`src/rtl/pipeline_hazard_controller.sv`:
```
// Stall/flush sequencer for the 5-stage core: load-use stalls, EX-resolved branch
// flushes, and multi-cycle data-memory freezes, with saturating perf counters.
module pipeline_hazard_controller #(
   parameter int reg_addr_bits = 5,
   parameter int count_bits    = 16,
   parameter int mem_timeout   = 64
) (
   input  logic                     clk,
   input  logic                     n_reset,
   input  logic [reg_addr_bits-1:0] id_rs1,
   input  logic [reg_addr_bits-1:0] id_rs2,
   input  logic                     id_uses_rs1,
   input  logic                     id_uses_rs2,
   input  logic                     ex_mem_read,
   input  logic [reg_addr_bits-1:0] ex_rd,
   input  logic                     ex_branch_taken,
   input  logic                     mem_req,
   input  logic                     mem_ready,
   output logic                     pc_write_en,
   output logic                     if_id_write_en,
   output logic                     if_id_flush,
   output logic                     id_ex_flush,
   output logic                     ex_mem_write_en,
   output logic                     mem_wb_bubble,
   output logic [count_bits-1:0]    stall_count,
   output logic [count_bits-1:0]    flush_count,
   output logic                     mem_error
);

   localparam int WB = $clog2(mem_timeout + 1);

   typedef enum logic {RUN, MEM_WAIT} state_t;

   state_t          state, state_nxt;
   logic [WB-1:0]   wait_cnt, wait_nxt;
   logic            load_use, freeze, stall_inc, flush_inc, err_set;

   // A dropped mem_req while waiting is tolerated as completion, so the freeze
   // condition is the same in both states.
   assign freeze   = mem_req & ~mem_ready;
   assign load_use = ex_mem_read & (ex_rd != '0) &
                     ((id_uses_rs1 & (id_rs1 == ex_rd)) | (id_uses_rs2 & (id_rs2 == ex_rd)));
   assign err_set  = freeze & (wait_nxt == WB'(mem_timeout));

   always_comb begin
      pc_write_en     = 1'b1;
      if_id_write_en  = 1'b1;
      if_id_flush     = 1'b0;
      id_ex_flush     = 1'b0;
      ex_mem_write_en = 1'b1;
      mem_wb_bubble   = 1'b0;
      state_nxt       = RUN;
      wait_nxt        = '0;
      stall_inc       = 1'b0;
      flush_inc       = 1'b0;
      if (freeze) begin
         pc_write_en     = 1'b0;
         if_id_write_en  = 1'b0;
         ex_mem_write_en = 1'b0;
         mem_wb_bubble   = 1'b1;
         stall_inc       = 1'b1;
         state_nxt       = MEM_WAIT;
         if (state == RUN)
            wait_nxt = WB'(1);
         else if (wait_cnt == WB'(mem_timeout))
            wait_nxt = wait_cnt;
         else
            wait_nxt = wait_cnt + WB'(1);
      end else if (ex_branch_taken) begin
         // the ID instruction is flushed, so a coincident load-use is moot
         if_id_flush = 1'b1;
         id_ex_flush = 1'b1;
         flush_inc   = 1'b1;
      end else if (load_use) begin
         pc_write_en    = 1'b0;
         if_id_write_en = 1'b0;
         id_ex_flush    = 1'b1;
         stall_inc      = 1'b1;
      end
      if (!n_reset) begin
         pc_write_en     = 1'b0;
         if_id_write_en  = 1'b0;
         ex_mem_write_en = 1'b0;
         if_id_flush     = 1'b1;
         id_ex_flush     = 1'b1;
         mem_wb_bubble   = 1'b1;
      end
   end

   always_ff @(posedge clk or negedge n_reset) begin
      if (!n_reset) begin
         state       <= RUN;
         wait_cnt    <= '0;
         stall_count <= '0;
         flush_count <= '0;
         mem_error   <= 1'b0;
      end else begin
         state    <= state_nxt;
         wait_cnt <= wait_nxt;
         if (stall_inc && stall_count != '1)
            stall_count <= stall_count + count_bits'(1);
         if (flush_inc && flush_count != '1)
            flush_count <= flush_count + count_bits'(1);
         if (err_set)
            mem_error <= 1'b1;
      end
   end

endmodule
```
`config.mk`:
```
export PLATFORM = ihp-sg13g2
export DESIGN_NAME = pipeline_hazard_controller
export DESIGN_NICKNAME = d
export VERILOG_FILES = /design/src/rtl/pipeline_hazard_controller.sv
export SDC_FILE = /design/constraint.sdc
export NUM_CORES = 1
export LEC_CHECK = 0
export ABC_AREA = 1
export BUFFER_PORTS_ARGS = -buffer_cell sg13g2_buf_2
export CAP_MARGIN = 20
export CORE_UTILIZATION = 59
export CTS_BUF_LIST = sg13g2_buf_16
export CTS_CLUSTER_SIZE = 8
export DETAILED_ROUTE_END_ITERATION = 10
export HOLD_SLACK_MARGIN = 0.1
export PLACE_DENSITY = 0.83
export REMOVE_ABC_BUFFERS = 1
export SYNTH_ARGS = -nofsm -noshare
export SYNTH_HDL_FRONTEND = slang
export SYNTH_SLANG_ARGS = --single-unit
```
`constraint.sdc`:
```
create_clock -name clk -period 3.2 [get_ports clk]
set_clock_uncertainty 0.1 [all_clocks]
set_input_delay 0.48 -clock clk [delete_from_list [all_inputs] [get_ports clk]]
set_output_delay 0.48 -clock clk [all_outputs]
set_load 0.01 [all_outputs]
```
-- After elaboration in Yosys (flattened, before gate mapping)
Index checks and enable logic that the tools add are counted.
- add/sub/neg operators: 3
- mux-type cells: 20
- reductions and logical operators: 3
- bitwise logic cells: 8
- equal/unequal tests: 6
- operators with widths (kind ; count):
    $add 16x1->16 const B ; 2
    $ne 16x16->1 const B ; 2
    $mux 7 ; 3
    $mux 1 ; 17
    $eq 7x7->1 const B ; 2
    $eq 5x5->1 ; 2
    $add 7x1->7 const B ; 1
    $and 1x1->1 ; 6
    $reduce_bool 5->1 ; 1
    $logic_and 1x1->1 ; 2
    $not 1->1 ; 1
    $or 1x1->1 ; 1
- register bits after elaboration: 41
- input port bits: 23

-- Longest topological paths before layout
Gate-level depths: netlist (run 1).
- word-level depth: 8
- depth in mapped cells: 13
- mapped depth without buffers: 12

-- Least setup slack after synthesis (run 1)
No wires, ideal clock.
- kind: register to register
- from: reg flush_count[0]
- to: reg flush_count[4]
- period minus slack after synthesis: 1.768 ns
- path buffers: 2
- library setup time: 0.119 ns
- stages on the path, launching flop included: 13
- data required time: 2.981 ns
- setup slack: 1.432 ns
- arrival time: 1.550 ns
- cell sequence: dfrbpq_1 nand2_2 nor3_2 nand4_1 nor3_2 nand3_1 nor3_2 nand3_1 buf_4 nand2_2 buf_8 nand2_2 nand2_2
- word-level cells in the longest chain between the ends: 2
- ends and longest elaborated chain (what ; line ; text):
    from (decl) ; 26 ; output logic [count_bits-1:0] flush_count,
    from (signal assigned) ; 103 ; flush_count <= flush_count + count_bits'(1);
    parallel branches: the longest is 2 deep, another holds $add 16x1->16 ; n/a ;
Several ways; the timed one is not identified.
A chain may end at the register's enable or synchronous reset.

-- Final worst setup path (run 1)
- from: reg stall_count[0]
- to: reg stall_count[2]
- word-level cells in the longest chain between the ends: 2
- ends and longest elaborated chain (what ; line ; text):
    from (decl) ; 25 ; output logic [count_bits-1:0] stall_count,
    from (signal assigned) ; 101 ; stall_count <= stall_count + count_bits'(1);
    parallel branches: the longest is 2 deep, another holds $add 16x1->16 ; n/a ;
Several ways; the timed one is not identified.

==> impl_metrics.env, run 1 <==
export IMPL_hpwl_um=6300
export IMPL_drive_gt1_share_pct=25.8
export IMPL_p_per_area_mw_per_mm2=287
export IMPL_synthSimpleGateAreaFrac_pct=36.1
export IMPL_yosysSeqAreaShare_pct=46.0
export IMPL_ys_warn_count=1
export IMPL_netlist_area_mm2=0.00437
export IMPL_end_kind="register"
export IMPL_drt_total_wl_um=7980
export IMPL_syn_inst=305
export IMPL_cp_data_arrival_time_ns=2.29
export IMPL_path_class="register to register"
export IMPL_worst_slew_pin_slew_ns=0.356
export IMPL_period_minus_slack_ns=2.35
export IMPL_multi_input_area_mm2=0.00205
export IMPL_crit_path_top_delay_cell="nand3_1"
export IMPL_first_iter_violations=69
export IMPL_fin_area_mm2=0.00537
export IMPL_fin_ws_ns=0.849
export IMPL_synth_area_leader_cell="dfrbpq_1"
export IMPL_p_sw_share_pct=19.0
export IMPL_h_tree_depth=3
export IMPL_crit_chain="nand2_2 > nor3_2 > nand4_1 > nor3_2 > nand4_1 > nor2b_1 > nand3_1 > nand2_2 > buf_1 > nand2_1 > nand2_1"
export IMPL_cp_start_kind="register"
export IMPL_setup_tns_ns=0
export IMPL_routedWlPerCell_um=20.6
export IMPL_coreArea_mm2=0.00711
export IMPL_grt_pass1_vias=2116
export IMPL_holdBufCountCts=0
export IMPL_p_leak_uw=0.143
export IMPL_clk_path_buf_depth=2
export IMPL_cts_setup_buffers=0
export IMPL_nets=406
export IMPL_row_count=22
export IMPL_power_frac_comb_pct=11.1
export IMPL_synth_compound_area_share_pct=4.61
export IMPL_path_clk_slew_ns=0.02
export IMPL_synthFlopType="dfrbpq_1"
export IMPL_outcome="completed"
export IMPL_hold_violations=0
export IMPL_yosysMostFrequentCell="nand2_1"
export IMPL_remaining_drc_errors=0
export IMPL_hold_path_class="register to register"
export IMPL_post_cts_resized=0
export IMPL_gp_congestion=0.579
export IMPL_io_pins=62
export IMPL_required_ns=3.14
export IMPL_avgSynthCellArea_um2=14.3
export IMPL_antennaDiodeCount=0
export IMPL_antenna_found_initial=0
export IMPL_vdd_drop_max_uv=2090
export IMPL_clock_latency_ns=0.16
export IMPL_nFillCells=332
export IMPL_fmax_mhz=425
export IMPL_portBuffers=61
export IMPL_cap_violations=0
export IMPL_drv_fanout=0
export IMPL_synth_distinct_cells=24
export IMPL_num_tap_cells=0
export IMPL_setup_viol=0
export IMPL_synth_seq_cells=41
export IMPL_synth_area_mux_share_pct=0
export IMPL_dieWidth_um=121
export IMPL_rsz0062_at_grt="no"
export IMPL_p_int_uw=1250
export IMPL_synth_commonest_cells="nand2_1 (54), dfrbpq_1 (41), inv_1 (36), nand3_1 (36), nand2_2 (24)"
export IMPL_place_area_mm2=0.00492
export IMPL_worst_path_max_fanout=8
export IMPL_finalCritPeriodShare_pct=73.5
export IMPL_start_util_pct=61.4
export IMPL_synth_comb_area_leader="simple AND/OR/NAND/NOR gates"
export IMPL_cts_tree="done"
export IMPL_floorplan_die_area_mm2=0.0146
export IMPL_ant_nets=0
export IMPL_slowest_delay_ns=0.35
export IMPL_clock_root_buffer="buf_16"
export IMPL_grt_max_degree=9
export IMPL_route_vias_total=2089
export IMPL_slew_headroom_pct=85.8
export IMPL_grt_total_usage_pct=7.85
export IMPL_vias_per_cell=5.38
export IMPL_synth_xor_area_share_pct=6.32
export IMPL_power_share_clock_pct=37.8
export IMPL_synth_area_top_cells="dfrbpq_1 (46%), nand2_1 (9.0%), nand3_1 (7.5%), nand2_2 (6.0%), inv_1 (4.5%)"
export IMPL_synth_top_area_share_pct=46.0
export IMPL_clkSinkCount=41
export IMPL_synthToLayoutAreaGrowth_pct=22.9
export IMPL_p_seq_share_pct=51.1
export IMPL_firstDrtPassIters=4
export IMPL_finalMaxSlewViolations=0
export IMPL_dp_slack_ns=0.862
export IMPL_gr_total_overflow=0
export IMPL_die_h_um=121
export IMPL_cts_buffers=9
export IMPL_final_util_pct=75.5
export IMPL_power_switching_uw=292
export IMPL_total_power_uw=1540
export IMPL_grt_pass1_wl_um=12800
export IMPL_seqCellArea_mm2=0.00201
==> power groups by stage <==
stage	clock network (uW)	logic [uW]	registers, uW
final	582	171	787
after global routing	609	191	793
after CTS	588	174	788
after detailed placement	0	172	793
after global placement	0	166	791
after floorplan	0	87.6	796
==> layout make-up <==
type,count,area share [%]
multi-input cells,219,38.3
inverters,36,3.65
repair buffers,76,12.3
flip-flops and latches,41,37.4
clock buffers,9,7.61
clock inverters,7,0.710
==> state kept, by name, summed over array words and instances (netlist names) <==
register     count
flush_count     16
mem_error        1
stall_count     16
state            1
wait_cnt         7
==> critical path, delay by kind of cell (launching register included) <==
family                 cells  cell delay, ns
AND/OR/NAND/NOR           10            1.70
flip-flops                 1            0.24
buffers and inverters      1            0.18
==> cells in the final DEF (no fill, tap or decap), types with 3 or more instances in the layout <==
cell	n
nand4_1	5
nand2b_1	3
dfrbpq_1	41
nor4_1	3
nand2_1	54
nand2_2	24
nor2b_1	17
nor3_2	5
nor3_1	6
inv_1	43
buf_2	61
nand3_1	36
buf_1	15
nor2_1	22
buf_16	9
xor2_1	7
o21ai_1	13
a21oi_1	8
xnor2_1	12
==> cells by family (layout without fill, tap and decap cells) <==
group / after synthesis / after routing
AOI/OAI and AO/OA: 22 / 22
and+or+nand+nor: 178 / 178
buffers and inverters: 45 / 128
xor gates and xnor gates: 19 / 19
DFF: 41 / 41
==> through the flow <==
stage                     hold slack (ns)  instances
after CTS                           0.185        388
after global placement              0.172        372
after floorplan                     0.189        296
final                               0.179        388
after detailed placement            0.179        372
after global routing                0.201        388
==> layer usage <==
metal	track usage (%)	routed length [um]	part of all wire [%]	vias up
Metal3	11.9	3430	43	28
Metal4	0	81	1.0	0
Metal1	-	-	-	1173
Metal5	0	0	0	-
Metal2	20.4	4470	56	888
==> final timing paths <==
kind,cells after the start,slack [ns],start,to
setup / recovery,11,0.85,stall_count[0],stall_count[2]
hold / removal,1,0.18,mem_error,mem_error
setup reg to reg,11,0.85,stall_count[0],stall_count[2]
hold reg to reg,1,0.18,mem_error,mem_error
max in group asynchronous,5,1.62,n_reset,stall_count[6]
min in group asynchronous,1,0.44,n_reset,flush_count[14]
No activity file was read; power rests on OpenSTA's default activity.
==> run 2, diff against run 1 <==
--- a/config.mk
+++ b/config.mk
@@ -8,12 +8,12 @@
 export ABC_AREA = 1
 export BUFFER_PORTS_ARGS = -buffer_cell sg13g2_buf_2
 export CAP_MARGIN = 20
-export CORE_UTILIZATION = 59
+export CORE_UTILIZATION = 55
 export CTS_BUF_LIST = sg13g2_buf_16
 export CTS_CLUSTER_SIZE = 8
 export DETAILED_ROUTE_END_ITERATION = 10
 export HOLD_SLACK_MARGIN = 0.1
-export PLACE_DENSITY = 0.83
+export PLACE_DENSITY = 0.78
 export REMOVE_ABC_BUFFERS = 1
 export SYNTH_ARGS = -nofsm -noshare
 export SYNTH_HDL_FRONTEND = slang
==> constraint.sdc (replaced) <==
create_clock -name clk -period 2.4 [get_ports clk]
set_clock_uncertainty 0.1 [all_clocks]
set_input_delay 0.36 -clock clk [delete_from_list [all_inputs] [get_ports clk]]
set_output_delay 0.36 -clock clk [all_outputs]
set_load 0.01 [all_outputs]
==> impl_metrics.env, run 2 (synthesized netlist as in run 1, its figures left out) <==
export IMPL_outcome="completed"
export IMPL_gp_congestion=0.585
export IMPL_grt_pass1_vias=2220
export IMPL_first_iter_violations=84
export IMPL_hold_start="mem_error"
export IMPL_period_minus_slack_ns=2.10
export IMPL_path_class="register to register"
export IMPL_synthToLayoutAreaGrowth_pct=23.2
export IMPL_cap_violations=0
export IMPL_end_kind="register"
export IMPL_hpwl_um=6320
export IMPL_gr_usage_metal3_pct=11.8
export IMPL_vdd_drop_max_uv=4190
export IMPL_p_leak_uw=0.179
export IMPL_reg_top3="flush_count (16), stall_count (16), wait_cnt (7)"
export IMPL_dieWidth_um=124
export IMPL_fmax_mhz=475
export IMPL_hold_path_depth=1
export IMPL_fin_ws_ns=0.296
export IMPL_clock_root_buffer="buf_16"
export IMPL_gr_total_overflow=0
export IMPL_clock_latency_ns=0.16
export IMPL_cts_buffers=9
export IMPL_required_ns=2.34
export IMPL_portBuffers=61
export IMPL_r2r_worst_path_cells=11
export IMPL_remaining_drc_errors=0
export IMPL_hold_path_class="register to register"
export IMPL_hold_violations=0
export IMPL_h_tree_depth=3
export IMPL_layout_cells_non_filler=389
export IMPL_clkSinkCount=41
export IMPL_dp_slack_ns=0.238
export IMPL_ant_nets=0
export IMPL_route_vias_total=2158
export IMPL_floorplan_die_area_mm2=0.0154
export IMPL_path_clk_slew_ns=0.02
export IMPL_grt_busiest_layer="Metal2"
export IMPL_grt_total_usage_pct=7.55
export IMPL_p_per_area_mw_per_mm2=383
export IMPL_critical_path_startpoint="stall_count[0]"
export IMPL_cts_tree="done"
export IMPL_grt_pass1_wl_um=13400
export IMPL_drive_gt1_share_pct=26.0
export IMPL_row_count=23
export IMPL_finalCritPeriodShare_pct=87.6
export IMPL_cp_data_arrival_time_ns=2.05
export IMPL_nets=407
export IMPL_io_pins=62
export IMPL_slew_headroom_pct=90.1
export IMPL_finalMaxSlewViolations=0
export IMPL_clk_path_buf_depth=2
export IMPL_coreArea_mm2=0.00772
export IMPL_antennaDiodeCount=0
export IMPL_worst_path_max_fanout=8
export IMPL_setup_tns_ns=0
export IMPL_start_util_pct=56.5
export IMPL_grt_use_metal4_pct=0
export IMPL_vias_per_cell=5.55
export IMPL_final_common_cell="buf_2"
export IMPL_total_power_uw=2060
export IMPL_firstDrtPassIters=4
export IMPL_rsz0062_at_grt="no"
export IMPL_routedWlPerCell_um=20.7
export IMPL_antenna_found_initial=0
export IMPL_placed_cells=372
export IMPL_drv_fanout=0
export IMPL_num_tap_cells=0
export IMPL_final_cell_mix="buf_2 (62), nand2_1 (54), inv_1 (43), dfrbpq_1 (41), nand3_1 (36)"
export IMPL_cp_start_kind="register"
export IMPL_groute_layer_metal2_usage_pct=19.4
export IMPL_die_h_um=124
export IMPL_worst_slew_pin_slew_ns=0.249
export IMPL_r2r_start="stall_count[0]"
export IMPL_post_cts_resized=0
export IMPL_drt_total_wl_um=8070
export IMPL_grt_max_degree=9
export IMPL_setup_viol=0
run 2: worst paths after layout:
path,end,slack [ns]
max,stall_count[6],0.30
min,mem_error,0.18
max reg2reg,stall_count[6],0.30
min reg2reg,mem_error,0.18
max in group asynchronous,flush_count[11],1.03
min in group asynchronous,stall_count[3],0.35
run 2: cell type report:
type / count / area, um^2
Fill cell: 389 / 2340
Clock buffer: 9 / 408
Inverter: 36 / 196
Clock inverter: 7 / 38.1
Timing Repair Buffer: 77 / 671
Multi-Input combinational cell: 219 / 2050
Sequential cell: 41 / 2010
run 2: stage by stage:
step / instance area [um^2] / utilization [%] / hold WS, ns
after floorplan: 4260 / - / 0.189
after global placement: 4920 / 63.8 / 0.173
after detailed placement: 4920 / 63.8 / 0.173
after CTS: 5370 / 69.5 / 0.180
after global routing: 5380 / 69.6 / 0.189
final: 5380 / 69.6 / 0.177
run 2: repair_timing:
| action | CTS | global route |
|---|---|---|
| hold buffers | 0 | 0 |
| setup endpoints to repair | 0 | 10 |
| setup buffers | 0 | 1 |
run 2: worst max-delay path: stages, from the launching register on:
cell	delay [ns]
dfrbpq_1	0.23
nand2_2	0.09
nor3_2	0.15
nand4_1	0.25
nor3_2	0.20
nand4_1	0.19
nor2b_1	0.17
nand3_1	0.14
buf_1	0.17
buf_1	0.16
nand3_1	0.07
nand2_1	0.06
run 2: where the power goes:
group / switching, uW / internal (uW)
clock: 224 / 553
combinational: 120 / 106
sequential: 50.2 / 1000
run 2: routing by layer:
metal   up-vias  part of all wire (%)  wire length, um
Metal5        -                     0                0
Metal4        0                   1.6              132
Metal1     1167                     -                -
Metal2      961                    53             4310
Metal3       30                    45             3630
==> run 3, diff against run 2 <==
==> constraint.sdc (replaced) <==
create_clock -name clk -period 2.4 [get_ports clk]
set_clock_uncertainty 0.1 [all_clocks]
set_input_delay 0.12 -clock clk [delete_from_list [all_inputs] [get_ports clk]]
set_output_delay 0.12 -clock clk [all_outputs]
set_load 0.01 [all_outputs]
==> impl_metrics.env, run 3 (synthesized netlist as in run 1, its figures left out) <==
export IMPL_outcome="completed"
export IMPL_dieWidth_um=124
export IMPL_hold_worst_slack_ns=0.119
export IMPL_synthToLayoutAreaGrowth_pct=24.2
export IMPL_floorplan_die_area_mm2=0.0154
export IMPL_path_clk_slew_ns=0.02
export IMPL_die_h_um=124
export IMPL_power_share_clock_pct=37.8
export IMPL_fin_area_mm2=0.00542
export IMPL_gr_total_overflow=0
export IMPL_worst_path_max_fanout=8
export IMPL_period_minus_slack_ns=2.15
export IMPL_fmax_mhz=465
export IMPL_coreArea_mm2=0.00772
export IMPL_route_vias_total=2127
export IMPL_clk_path_buf_depth=2
export IMPL_nets=410
export IMPL_remaining_drc_errors=0
export IMPL_vdd_drop_max_uv=5910
export IMPL_clock_latency_ns=0.16
export IMPL_finalMaxSlewViolations=0
export IMPL_total_power_uw=2060
export IMPL_nFillCells=387
export IMPL_p_int_uw=1660
export IMPL_final_util_pct=70.2
export IMPL_timing_reg2reg_setup_slack_ns=0.25
export IMPL_vias_per_cell=5.43
export IMPL_power_frac_comb_pct=11.2
export IMPL_routedWlPerCell_um=20.4
export IMPL_setup_viol=0
export IMPL_grt_total_usage_pct=7.39
export IMPL_clkSinkCount=41
export IMPL_portBuffers=61
export IMPL_hold_violations=0
export IMPL_finalCritPeriodShare_pct=89.5
export IMPL_power_switching_uw=392
export IMPL_setup_tns_ns=0
export IMPL_final_common_cell="buf_2"
export IMPL_required_ns=2.34
export IMPL_h_tree_depth=3
export IMPL_antennaDiodeCount=0
export IMPL_cts_buffers=9
export IMPL_p_seq_share_pct=51.1
export IMPL_end_kind="register"
export IMPL_hpwl_um=6160
export IMPL_drt_total_wl_um=8020
export IMPL_p_sw_share_pct=19.1
export IMPL_place_area_mm2=0.00492
export IMPL_slew_headroom_pct=88.9
export IMPL_grt_pass1_wl_um=13200
export IMPL_cp_data_arrival_time_ns=2.09
export IMPL_cp_start_kind="register"
export IMPL_worst_slew_pin_slew_ns=0.278
export IMPL_io_pins=62
export IMPL_row_count=23
export IMPL_final_cell_mix="buf_2 (62), nand2_1 (54), inv_1 (43), dfrbpq_1 (41), nand3_1 (36)"
export IMPL_path_class="register to register"
export IMPL_cts_tree="done"
export IMPL_gp_congestion=0.576
export IMPL_drive_gt1_share_pct=26.0
export IMPL_reg_top3="flush_count (16), stall_count (16), wait_cnt (7)"
export IMPL_ant_nets=0
export IMPL_rsz0062_at_grt="no"
export IMPL_firstDrtPassIters=4
export IMPL_grt_pass1_vias=2199
export IMPL_start_util_pct=56.5
export IMPL_p_per_area_mw_per_mm2=379
export IMPL_hold_path_class="input port to register"
export IMPL_first_iter_violations=125
export IMPL_cap_violations=0
export IMPL_clock_root_buffer="buf_16"
export IMPL_p_leak_uw=0.177
export IMPL_grt_max_degree=9
export IMPL_drv_fanout=0
export IMPL_antenna_found_initial=0
export IMPL_num_tap_cells=0
-- run 3: layout make-up --
cell class | instances | area, um^2 | share of cell area [%]
multi-input combinational | 219 | 2050 | 37.9
inverter | 36 | 196 | 3.61
timing repair buffer | 80 | 719 | 13.2
sequential | 41 | 2010 | 37.0
clock buffer | 9 | 408 | 7.53
clock inverter | 7 | 38.1 | 0.703
-- run 3: final timing paths --
path	startpoint	endpoint	cells after the start
worst max register to register	flush_count[0]	flush_count[5]	12
worst min-delay path	mem_req	state	2
min in group asynchronous	n_reset	stall_count[2]	2
worst max-delay path	flush_count[0]	flush_count[5]	12
worst min register to register	mem_error	mem_error	1
max in group asynchronous	n_reset	stall_count[0]	4
-- run 3: through the flow --
| step | cells | setup WS [ns] |
|---|---|---|
| floorplan | 296 | 0.287 |
| global placement | 372 | 0.290 |
| detailed placement | 372 | 0.186 |
| CTS | 390 | 0.172 |
| global route | 392 | 0.0267 |
| finish | 392 | 0.251 |
-- run 3: per-layer routing --
| layer | share of wire (%) | vias up | wire length [um] | GRT usage, % |
|---|---|---|---|---|
| Metal2 | 55 | 921 | 4370 | 19.2 |
| Metal3 | 44 | 31 | 3520 | 11.4 |
| Metal1 | - | 1175 | - | - |
| Metal4 | 1.6 | 0 | 128 | 0 |
| Metal5 | 0 | - | 0 | 0 |
-- run 3: repair_timing --
action,CTS,global route
hold endpoints to repair,6,0
resized for setup,0,0
hold buffers,2,0
endpoints found under the setup margin,0,8
setup buffers,0,2
-- run 3: power by group through the flow --
stage / registers (uW) / clock network (uW) / logic [uW]
5_1_grt: 1060 / 817 / 257
2_1_floorplan: 1060 / 0 / 117
3_3_place_gp: 1060 / 0 / 223
3_5_place_dp: 1060 / 0 / 227
6_report: 1050 / 777 / 230
4_1_cts: 1050 / 789 / 233
-- run 3: worst max-delay path: stages, from the launching register on --
cell,delay [ns]
dfrbpq_1,0.23
nand2_2,0.11
nor3_2,0.18
nand4_1,0.25
nor3_2,0.19
nand3_1,0.12
buf_4,0.10
nor3_2,0.13
nand3_1,0.15
buf_1,0.17
buf_1,0.17
nand3_1,0.09
nand2_2,0.05
